`src/rtl/rdata_chan_subo_pbuf.sv`:
```
// AXI R-channel subordinate: DEPTH-entry pending buffer of read lines, each streamed as len+1 beats.
// Latency: line pushed into an empty buffer at edge N shows rvalid from cycle N+1; bursts run back-to-back.
// Backpressure: rdata_s_ready = ~full only; outputs hold while rvalid & ~rready. Option: RDATA_SUBO_ERR_EN.
module rdata_chan_subo_pbuf #(
    parameter int DATA_W    = 32,
    parameter int MAX_BEATS = 4,
    parameter int ID_W      = 4,
    parameter int DEPTH     = 2
) (
    input  logic                          clk,
    input  logic                          rst,
    output logic                          rvalid,
    input  logic                          rready,
    output logic [ID_W-1:0]               rid,
    output logic [DATA_W-1:0]             rdata,
    output logic [1:0]                    rresp,
    output logic                          rlast,
    input  logic                          rdata_s_valid,
    output logic                          rdata_s_ready,
    input  logic [ID_W-1:0]               rdata_s_id,
    input  logic [$clog2(MAX_BEATS)-1:0]  rdata_s_len,
    input  logic [DATA_W*MAX_BEATS-1:0]   rdata_s_data,
    input  logic                          rdata_s_err,
    output logic                          finish_rdata_s
);

    localparam int LEN_W = $clog2(MAX_BEATS);
    localparam int PTR_W = (DEPTH > 1) ? $clog2(DEPTH) : 1;
    localparam int CNT_W = $clog2(DEPTH) + 1;

    typedef enum logic [1:0] {
        IDLE = 2'd0,
        BOUT = 2'd1,
        LAST = 2'd2
    } state_t;

    logic [ID_W-1:0]                  mem_id   [DEPTH];
    logic [LEN_W-1:0]                 mem_len  [DEPTH];
    logic [MAX_BEATS-1:0][DATA_W-1:0] mem_data [DEPTH];
`ifdef RDATA_SUBO_ERR_EN
    logic                             mem_err  [DEPTH];
`endif

    state_t           state;
    logic [PTR_W-1:0] wr_ptr;
    logic [PTR_W-1:0] rd_ptr;
    logic [CNT_W-1:0] count;
    logic [CNT_W-1:0] count_nxt;
    logic [LEN_W-1:0] beat_cnt;
    logic [LEN_W-1:0] head_len;
    logic [LEN_W-1:0] next_len;
    logic             empty;
    logic             full;
    logic             push;
    logic             pop;

    function automatic logic [PTR_W-1:0] ptr_inc(input logic [PTR_W-1:0] p);
        return (p == PTR_W'(DEPTH - 1)) ? '0 : p + 1'b1;
    endfunction

    assign empty         = (count == '0);
    assign full          = (count == CNT_W'(DEPTH));
    assign rdata_s_ready = ~full;
    assign push          = rdata_s_valid & rdata_s_ready;
    assign pop           = finish_rdata_s;
    assign count_nxt     = count + CNT_W'(push) - CNT_W'(pop);
    assign head_len      = mem_len[rd_ptr];
    // With one entry left, the follower can only be the line being pushed this same edge.
    assign next_len      = (count > CNT_W'(1)) ? mem_len[ptr_inc(rd_ptr)] : rdata_s_len;

    assign rvalid         = (state == BOUT) || (state == LAST);
    assign rlast          = (state == LAST);
    assign rid            = empty ? '0 : mem_id[rd_ptr];
    assign rdata          = empty ? '0 : mem_data[rd_ptr][beat_cnt];
    assign finish_rdata_s = rvalid & rready & rlast;

`ifdef RDATA_SUBO_ERR_EN
    assign rresp = (!empty && mem_err[rd_ptr]) ? 2'b10 : 2'b00;
`else
    logic unused_err;
    assign unused_err = rdata_s_err;
    assign rresp      = 2'b00;
`endif

    always_ff @(posedge clk) begin
        if (push) begin
            mem_id[wr_ptr]   <= rdata_s_id;
            mem_len[wr_ptr]  <= rdata_s_len;
            mem_data[wr_ptr] <= rdata_s_data;
`ifdef RDATA_SUBO_ERR_EN
            mem_err[wr_ptr]  <= rdata_s_err;
`endif
        end
    end

    always_ff @(posedge clk or posedge rst) begin
        if (rst) begin
            state    <= IDLE;
            wr_ptr   <= '0;
            rd_ptr   <= '0;
            count    <= '0;
            beat_cnt <= '0;
        end else begin
            if (push) wr_ptr <= ptr_inc(wr_ptr);
            if (pop)  rd_ptr <= ptr_inc(rd_ptr);
            count <= count_nxt;

            case (state)
                IDLE: begin
                    beat_cnt <= '0;
                    if (!empty) state <= (head_len == '0) ? LAST : BOUT;
                end
                BOUT: begin
                    if (rready) begin
                        beat_cnt <= beat_cnt + 1'b1;
                        if (beat_cnt + 1'b1 == head_len) state <= LAST;
                    end
                end
                LAST: begin
                    if (rready) begin
                        beat_cnt <= '0;
                        if (count_nxt != '0) state <= (next_len == '0) ? LAST : BOUT;
                        else                 state <= IDLE;
                    end
                end
                default: begin
                    state    <= IDLE;
                    beat_cnt <= '0;
                end
            endcase
        end
    end

endmodule

```
`config.mk`:
```
export PLATFORM = ihp-sg13g2
export DESIGN_NAME = rdata_chan_subo_pbuf
export DESIGN_NICKNAME = d
export VERILOG_FILES = /design/src/rtl/rdata_chan_subo_pbuf.sv
export SDC_FILE = /design/constraint.sdc
export NUM_CORES = 1
export LEC_CHECK = 0
export BUFFER_PORTS_ARGS = -buffer_cell sg13g2_buf_1
export CORE_MARGIN = 24
export CORE_UTILIZATION = 45
export DETAILED_ROUTE_END_ITERATION = 10
export PLACE_DENSITY = 0.68
export SYNTH_ARGS = -nofsm -noshare
export SYNTH_HDL_FRONTEND = slang
export SYNTH_SLANG_ARGS = --single-unit
export TNS_END_PERCENT = 1
```
`constraint.sdc`:
```
create_clock -name clk -period 1.31 [get_ports clk]
set_input_delay 0.0655 -clock clk [delete_from_list [all_inputs] [get_ports clk]]
set_output_delay 0.0655 -clock clk [all_outputs]
set_load 0.02 [all_outputs]
```
==> flow_metrics.env, run 1 <==
export IMPL_status="complete, but fails checks"
export IMPL_violations="negative setup slack"
export IMPL_drtAntennaViolNets=0
export IMPL_worstSetupPathType="register to output port"
export IMPL_grt_max_degree=9
export IMPL_yosys_mux_area_fraction_pct=31.3
export IMPL_slew_violations=0
export IMPL_ys_seq_elements=276
export IMPL_dieArea_um2=76700
export IMPL_clk_latency_ns=0.31
export IMPL_synth_seq_area_share_pct=57.3
export IMPL_n_antenna_cell=0
export IMPL_antenna_found_initial=0
export IMPL_totalWireLength_um=45500
export IMPL_synthSimpleGateAreaFrac_pct=3.49
export IMPL_tightest_slew_ns=0.249
export IMPL_io_buffers=177
export IMPL_cp_data_arrival_time_ns=1.28
export IMPL_clock_root_buffer="buf_8"
export IMPL_finalSetupViolCount=13
export IMPL_synth_compound_area_share_pct=1.88
export IMPL_detail_route_first_pass_iterations=4
export IMPL_syn2layout_area_growth_pct=34.3
export IMPL_cts_buffers=44
export IMPL_htreeDepth=3
export IMPL_p_total_uw=38900
export IMPL_synth_comb_area_leader="multiplexers"
export IMPL_mostFrequentLayoutCell="dfrbpq_1"
export IMPL_avgViaCountPerCell=5.37
export IMPL_critPathRequiredTime_ns=1.24
export IMPL_drc_errors=0
export IMPL_final_cell_mix="274 x dfrbpq_1, 268 x mux2_1, 268 x tiehi"
export IMPL_finalNetCount=1654
export IMPL_final_util_pct=62.1
export IMPL_ys_warn_count=1
export IMPL_synth_area_per_cell_um2=27.9
export IMPL_metal2Wirelength_um=23700
export IMPL_path_cells="buf_8, buf_16, mux4_1, nand2_2, a21oi_2, buf_8"
export IMPL_grt_pass1_wl_um=68800
export IMPL_synth_xor_xnor_area_share_pct=0.492
export IMPL_die_w_um=277
export IMPL_grt_usage_pct=7.79
export IMPL_wl_metal3_um=21200
export IMPL_multi_input_area_um2=8930
export IMPL_rsz0062_at_grt="yes"
export IMPL_timing_fmax_mhz=746
export IMPL_start_util_pct=46.3
export IMPL_routedWlPerCell_um=30.0
export IMPL_hp_class="primary input to register"
export IMPL_nFillCells=2342
export IMPL_cp_start_kind="register"
export IMPL_drv_cap=0
export IMPL_p_leak_uw=1.49
export IMPL_min_period_over_period_pct=102
export IMPL_layout_setup_ws_ns=-0.0311
export IMPL_layout_drive_gt1_share_pct=13.2
export IMPL_timing_hold_ws_ns=0.0660
export IMPL_power_density_nw_per_um2=1230
export IMPL_overflow=0
export IMPL_drt_initial_drc_count=318
export IMPL_post_dp_hpwl_um=34800
export IMPL_regArea_um2=13500
export IMPL_peakVddDrop_mv=13.8
export IMPL_finalClockSkew_ns=0.00751
export IMPL_synth_area_um2=23600
export IMPL_cts_tree="built"
export IMPL_clk_pin_slew_worst_paths_ns=0.03
export IMPL_path_common_cell="buf_8"
export IMPL_cp_num_buf_inv=3
export IMPL_slew_headroom_pct=90.1
export IMPL_dr_wl_metal4_um=608
export IMPL_clock_path_buffers=3
export IMPL_end_kind="output port"
export IMPL_synthCells=845
export IMPL_route_vias_total=8155
export IMPL_synthFlopType="dfrbpq_1"
export IMPL_grt_pass1_vias=9268
export IMPL_rows=59
export IMPL_fanout_violations=0
export IMPL_cp_max_fo=8
export IMPL_gp_congestion=0.521
export IMPL_synth_cell_types=32
export IMPL_fin_crit_ns=1.34
export IMPL_critPathMaxStageDelay_ns=0.23
export IMPL_die_y_um=277
export IMPL_tap_cells=0
export IMPL_pin_count=181
export IMPL_hold_viol_final=0
export IMPL_core_area_um2=51000
export IMPL_clock_sinks=276
export IMPL_slowest_stage="mux4_1"
export IMPL_cp_top_family="buffers and inverters"
final timing paths:
check,start,to,slack [ns],depth (start not counted)
max in group asynchronous,rst,rd_ptr,1.14,2
min in group asynchronous,rst,count[1],0.15,2
setup / recovery,beat_cnt[1],rdata[6],-0.03,6
setup reg to reg,count[0],mem_data[0][116],0.15,7
hold reg to reg,wr_ptr,wr_ptr,0.30,1
hold / removal,rdata_s_valid,wr_ptr,0.07,3
what timing repair did:
item	CTS	global route
pin swaps	5	6
gates resized for setup	104	23
hold buffers	133	1
setup buffers	1	0
endpoints found under the hold margin	265	1
endpoints found under the setup margin	36	36
flip-flops by register name, summed over array words and instances, names as in the netlist:
name and count:
rd_ptr 1, mem_len 4, beat_cnt 2, count 2, state 2, wr_ptr 1
mem_id 8, mem_data 256
worst reg2reg max path: stages, from the launching register on:
cell and delay (ns):
dfrbpq_1 0.17, nand2b_2 0.10, nand2_2 0.08, nor2_2 0.08
buf_8 0.12, buf_1 0.14, buf_2 0.17, mux2_1 0.18
cells by family (layout without fill, tap and decap cells):
logic type | Yosys count | count (layout)
mux | 336 | 336
other cells | 2 | 270
simple gates | 104 | 104
compound gates | 48 | 48
buf+inv | 71 | 477
xor+xnor | 8 | 8
flops | 276 | 276
report_power, final:
group / internal, uW / total (uW) / switching (uW)
clock: 4930 / 7440 / 2510
sequential: 17300 / 18700 / 1460
combinational: 7610 / 12800 / 5150
total: 29800 / 38900 / 9120
synth_stat cells, types with 4 or more instances:
cell | number | share of area (%)
inv_1 | 6 | 0.14
buf_1 | 13 | 0.40
mux2_1 | 268 | 21
buf_16 | 8 | 1.5
nor2_1 | 6 | 0.18
mux4_1 | 64 | 10
dfrbpq_1 | 276 | 57
nand3_1 | 4 | 0.15
buf_2 | 8 | 0.31
nor3_1 | 4 | 0.15
nand2_1 | 72 | 2.2
buf_4 | 14 | 0.86
buf_8 | 22 | 2.2
xnor2_1 | 6 | 0.37
o21ai_1 | 4 | 0.15
a21oi_1 | 41 | 1.6
mux2_2 | 4 | 0.34
nand2b_1 | 6 | 0.23
routing by layer:
metal	part of all wire [%]	global-route usage, %
Metal5	0	0
Metal4	1.3	0
Metal3	47	13.3
Metal2	52	18.3
per-stage QoR:
stage	setup TNS (ns)	cell area [um^2]	cells	worst slack (ns)
floorplan	0	25500	1113	0.209
global placement	0	26700	1334	0.103
detailed placement	0	26700	1334	0.0844
CTS	-1.21	31500	1518	-0.0717
global route	-2.88	31700	1519	-0.124
finish	-0.156	31700	1519	-0.0311
area by class of cell:
cell class / instances / share of cell area (%)
multi-input combinational: 496 / 28.2
clock inverter: 1 / 0.0344
timing repair buffer: 421 / 16.4
inverter: 6 / 0.109
tie: 270 / 6.19
sequential: 276 / 42.7
clock buffer: 49 / 6.40
Power figures use the tool's default switching activity.
==> run 2: changes to the inputs <==
--- a/config.mk
+++ b/config.mk
@@ -8,8 +8,9 @@
 export BUFFER_PORTS_ARGS = -buffer_cell sg13g2_buf_1
 export CORE_MARGIN = 24
 export CORE_UTILIZATION = 45
+export CTS_CLUSTER_SIZE = 6
 export DETAILED_ROUTE_END_ITERATION = 10
-export PLACE_DENSITY = 0.68
+export PLACE_DENSITY = 0.66
 export SYNTH_ARGS = -nofsm -noshare
 export SYNTH_HDL_FRONTEND = slang
 export SYNTH_SLANG_ARGS = --single-unit
==> run 2 against run 1 <==
  * The flow still finishes with violations (negative setup slack)
  * Total power grew 2.4%
  * Clock power grew 14%
  * Sequential power is essentially flat
  * Largest power group unchanged
  * Clock skew shrank 0.0034 ns
  * Critical path depth is the same
  * Sequential share of layout area shrank 0.45 points
  * Highest routed layer unchanged
  * Count of clock-buffer cells in the layout grew 8
==> flow_metrics.env, run 2 (same netlist as run 1, synthesis figures left out) <==
export IMPL_final_util_pct=62.8
export IMPL_drc_errors=0
export IMPL_final_cell_mix="274 x dfrbpq_1, 268 x mux2_1, 268 x tiehi"
export IMPL_start_util_pct=46.3
export IMPL_hp_class="primary input to register"
export IMPL_clock_root_buffer="buf_8"
export IMPL_cp_data_arrival_time_ns=1.30
export IMPL_cts_tree="built"
export IMPL_finalSetupViolCount=29
export IMPL_io_buffers=177
export IMPL_fin_cells=1525
export IMPL_fin_crit_ns=1.36
export IMPL_status="complete, but fails checks"
export IMPL_largest_register="mem_data"
export IMPL_drtAntennaViolNets=0
export IMPL_syn2layout_area_growth_pct=35.7
export IMPL_tap_cells=0
export IMPL_mostFrequentLayoutCell="dfrbpq_1"
export IMPL_tightest_slew_ns=0.251
export IMPL_largestRegisters="mem_data: 256 flops, mem_id: 8 flops, mem_len: 4 flops"
export IMPL_rsz0062_at_grt="yes"
export IMPL_core_area_um2=51000
export IMPL_clk_pin_slew_worst_paths_ns=0.02
export IMPL_grt_max_degree=9
export IMPL_clock_sinks=276
export IMPL_slew_headroom_pct=90.0
export IMPL_largest_register_ffs=256
export IMPL_htreeDepth=3
export IMPL_critPathRequiredTime_ns=1.24
export IMPL_p_leak_uw=1.48
export IMPL_grt_pass1_vias=9395
export IMPL_peakVddDrop_mv=20.8
export IMPL_grt_pass1_wl_um=68600
export IMPL_power_density_nw_per_um2=1250
export IMPL_avgViaCountPerCell=5.33
export IMPL_timing_rr_start="count[0]"
export IMPL_antenna_found_initial=0
export IMPL_layout_setup_ws_ns=-0.0517
export IMPL_drv_cap=0
export IMPL_clock_path_buffers=3
export IMPL_overflow=0
export IMPL_layout_drive_gt1_share_pct=12.9
export IMPL_dp_cells=1325
export IMPL_slew_violations=0
export IMPL_finalNetCount=1664
export IMPL_gp_congestion=0.515
export IMPL_grt_usage_pct=7.78
export IMPL_die_y_um=277
export IMPL_drt_initial_drc_count=297
export IMPL_post_dp_hpwl_um=34500
export IMPL_worstSetupPathType="register to output port"
export IMPL_end_kind="output port"
export IMPL_timing_fmax_mhz=734
export IMPL_violations="negative setup slack"
export IMPL_hold_viol_final=0
export IMPL_totalWireLength_um=45600
export IMPL_n_antenna_cell=0
export IMPL_min_period_over_period_pct=104
export IMPL_hp_start="rdata_s_valid"
export IMPL_dieArea_um2=76700
export IMPL_route_vias_total=8130
export IMPL_finalClockSkew_ns=0.00407
export IMPL_cp_max_fo=8
export IMPL_crit_path_start="beat_cnt[1]"
export IMPL_die_w_um=277
export IMPL_clk_latency_ns=0.32
export IMPL_routedWlPerCell_um=29.9
export IMPL_rows=59
export IMPL_pin_count=181
export IMPL_cts_buffers=55
export IMPL_fanout_violations=0
export IMPL_detail_route_first_pass_iterations=4
export IMPL_cp_start_kind="register"
-- run 2: cell types whose count changed in the layout (fill, tap and decap cells not counted), sizes merged --
cell | before | now
inv | 7 | 6
buf | 336 | 343
-- run 2: final cells by class --
cell class / instances / area (um^2)
tie: 270 / 1960
clock buffer: 57 / 2390
fill: 2320 / 19000
sequential: 276 / 13500
multi-input combinational: 496 / 8910
inverter: 6 / 34.5
timing repair buffer: 420 / 5180
-- run 2: final timing paths --
check	end	slack [ns]	cells past startpoint
min	wr_ptr	0.05	3
max	rdata[17]	-0.05	6
min in group asynchronous	count[1]	0.14	2
max in group asynchronous	beat_cnt[0]	1.15	2
min reg2reg	wr_ptr	0.31	1
max reg2reg	mem_data[1][69]	0.13	6
-- run 2: routing by layer --
metal	part of all wire (%)	wire length [um]	global-route usage, %	vias to the layer above
Metal4	0.56	254	0	0
Metal3	47	21600	13.7	39
Metal2	52	23700	17.8	3633
Metal5	0	0	0	-
Metal1	-	-	-	4458
-- run 2: power by group --
part | switching, uW | internal, uW
Sequential | 1480 | 17300
Combinational | 5100 | 7540
Clock | 2660 | 5790
Total | 9240 | 30600
-- run 2: per-stage QoR --
step	TNS [ns]	setup WS, ns	hold WS (ns)	instance area [um^2]	total power (uW)
floorplan	0	0.209	0.195	25500	27200
global placement	0	0.101	0.267	26700	29900
detailed placement	0	0.115	0.269	26700	30000
CTS	-1.13	-0.0758	0.0275	31700	39600
global route	-4.01	-0.157	0.0516	32000	41600
finish	-0.590	-0.0517	0.0523	32000	39900
-- run 2: worst max-delay path, stage by stage (launching register included) --
cell	delay (ns)
dfrbpq_2	0.26
buf_16	0.12
buf_8	0.11
mux4_1	0.25
nand2_1	0.05
a21oi_1	0.08
buf_2	0.12
-- run 2: timing repair --
action	4_1_cts	5_1_grt
pin swaps	3	7
endpoints found under the hold margin	268	0
setup endpoints to repair	36	36
hold buffers	134	0
setup buffers	0	9
gates resized for setup	94	23
==> run 3: changes to the inputs <==
--- a/config.mk
+++ b/config.mk
@@ -5,7 +5,7 @@
 export SDC_FILE = /design/constraint.sdc
 export NUM_CORES = 1
 export LEC_CHECK = 0
-export BUFFER_PORTS_ARGS = -buffer_cell sg13g2_buf_1
+export BUFFER_PORTS_ARGS = -buffer_cell sg13g2_buf_2
 export CORE_MARGIN = 24
 export CORE_UTILIZATION = 45
 export CTS_CLUSTER_SIZE = 6
==> run 3 against run 2 <==
  * The flow still finishes with violations (negative setup slack)
  * Wire length down 0.94%
  * Largest cell class unchanged
  * Sequential power about the same
  * Largest power group unchanged
  * Worst setup slack better by 0.028 ns
  * Cell area is 1.4% higher
  * Combinational power is 4% higher
  * Fmax up 2.1%
  * Register-to-register slack improved by 0.03 ns
  * Clock power about the same
==> flow_metrics.env, run 3 (same netlist as run 1, synthesis figures left out) <==
export IMPL_status="complete, but fails checks"
export IMPL_violations="negative setup slack"
export IMPL_largest_register_ffs=256
export IMPL_grt_usage_pct=7.67
export IMPL_post_dp_hpwl_um=34500
export IMPL_syn2layout_area_growth_pct=37.6
export IMPL_htreeDepth=3
export IMPL_finalNetCount=1666
export IMPL_clock_path_buffers=3
export IMPL_hold_viol_final=0
export IMPL_slew_headroom_pct=90.0
export IMPL_overflow=0
export IMPL_layout_drive_gt1_share_pct=24.1
export IMPL_fin_crit_ns=1.33
export IMPL_final_area_um2=32500
export IMPL_cp_data_arrival_time_ns=1.27
export IMPL_avgViaCountPerCell=5.32
export IMPL_cp_max_fo=8
export IMPL_timing_hold_ws_ns=0.145
export IMPL_drt_initial_drc_count=218
export IMPL_drv_cap=0
export IMPL_start_util_pct=46.3
export IMPL_min_period_over_period_pct=102
export IMPL_tightest_slew_ns=0.251
export IMPL_route_vias_total=8117
export IMPL_mostFrequentLayoutCell="dfrbpq_1"
export IMPL_die_y_um=277
export IMPL_layout_setup_ws_ns=-0.0240
export IMPL_slew_violations=0
export IMPL_detail_route_first_pass_iterations=4
export IMPL_grt_pass1_wl_um=67800
export IMPL_clk_latency_ns=0.32
export IMPL_timing_rr_start="count[0]"
export IMPL_core_area_um2=51000
export IMPL_drc_errors=0
export IMPL_tap_cells=0
export IMPL_peakVddDrop_mv=26.1
export IMPL_antenna_found_initial=0
export IMPL_clock_root_buffer="buf_8"
export IMPL_clk_pin_slew_worst_paths_ns=0.02
export IMPL_worstSetupPathType="register to output port"
export IMPL_grt_pass1_vias=9399
export IMPL_hp_class="primary input to async pin"
export IMPL_grt_max_degree=9
export IMPL_rows=59
export IMPL_clock_sinks=276
export IMPL_gp_congestion=0.522
export IMPL_final_util_pct=63.7
export IMPL_die_w_um=277
export IMPL_end_kind="output port"
export IMPL_totalWireLength_um=45200
export IMPL_critPathRequiredTime_ns=1.24
export IMPL_largest_register="mem_data"
export IMPL_cts_buffers=55
export IMPL_p_leak_uw=1.47
export IMPL_finalSetupViolCount=13
export IMPL_routedWlPerCell_um=29.6
export IMPL_final_cell_mix="273 x dfrbpq_1, 268 x mux2_1, 268 x tiehi"
export IMPL_crit_path_start="beat_cnt[1]"
export IMPL_largestRegisters="mem_data: 256 flops, mem_id: 8 flops, mem_len: 4 flops"
export IMPL_power_density_nw_per_um2=1240
export IMPL_r2r_slack_ns=0.16
export IMPL_place_area_um2=27100
export IMPL_cp_start_kind="register"
export IMPL_cts_tree="built"
export IMPL_dieArea_um2=76700
export IMPL_timing_fmax_mhz=750
export IMPL_rsz0062_at_grt="yes"
export IMPL_n_antenna_cell=0
export IMPL_drtAntennaViolNets=0
export IMPL_fanout_violations=0
export IMPL_pin_count=181
export IMPL_finalClockSkew_ns=0.00890
export IMPL_io_buffers=177
[run 3: cell types whose count changed in the layout (fill, tap and decap cells not counted), sizes merged]
| cell | delta |
|---|---|
| dlygate4sd3 | +2 |
[run 3: metrics by stage]
step | setup slack (ns) | instances | power, uW | setup TNS, ns
after floorplan | 0.209 | 1113 | 27200 | 0
after global placement | 0.164 | 1333 | 30200 | 0
after detailed placement | 0.148 | 1333 | 30400 | 0
after CTS | -0.0824 | 1527 | 40100 | -1.55
after global routing | -0.137 | 1527 | 42000 | -3.17
final | -0.0240 | 1527 | 40300 | -0.0957
[run 3: timing repair]
action	4_1_cts	5_1_grt
pin swaps	8	8
hold endpoints to repair	271	0
hold buffers	136	0
gates resized for setup	81	31
setup endpoints to repair	33	33
setup buffers	1	0
[run 3: path summary, 6_finish.rpt]
| kind | cells past startpoint | to |
|---|---|---|
| max | 6 | rdata[24] |
| min | 2 | count[0] |
| max reg2reg | 7 | mem_data[0][57] |
| min reg2reg | 1 | wr_ptr |
| max in group asynchronous | 2 | beat_cnt[0] |
| min in group clk | 1 | wr_ptr |
[run 3: metal layers]
| layer | wire [um] | vias up | GRT usage (%) |
|---|---|---|---|
| Metal1 | - | 4483 | - |
| Metal2 | 23700 | 3590 | 17.8 |
| Metal3 | 21100 | 44 | 13.3 |
| Metal4 | 375 | 0 | 0 |
| Metal5 | 0 | - | 0 |
[run 3: final cells by class]
| cell class | instances | area (um^2) |
|---|---|---|
| clock buffer | 57 | 2390 |
| fill | 2281 | 18500 |
| inverter | 6 | 38.1 |
| multi-input combinational | 496 | 8960 |
| sequential | 276 | 13500 |
| tie | 270 | 1960 |
| timing repair buffer | 422 | 5580 |
[run 3: report_power, final]
part,switching (uW),total (uW),internal [uW]
Sequential,1440,18700,17300
Clock,2660,8450,5790
Combinational,5170,13100,7900
Total,9270,40300,31000
[run 3: worst max-delay path: stages, from the launching register on]
cell and delay, ns:
dfrbpq_2 0.21, buf_16 0.09, buf_8 0.10, mux4_1 0.22, nand2_1 0.09, a21oi_2 0.12, buf_8 0.11
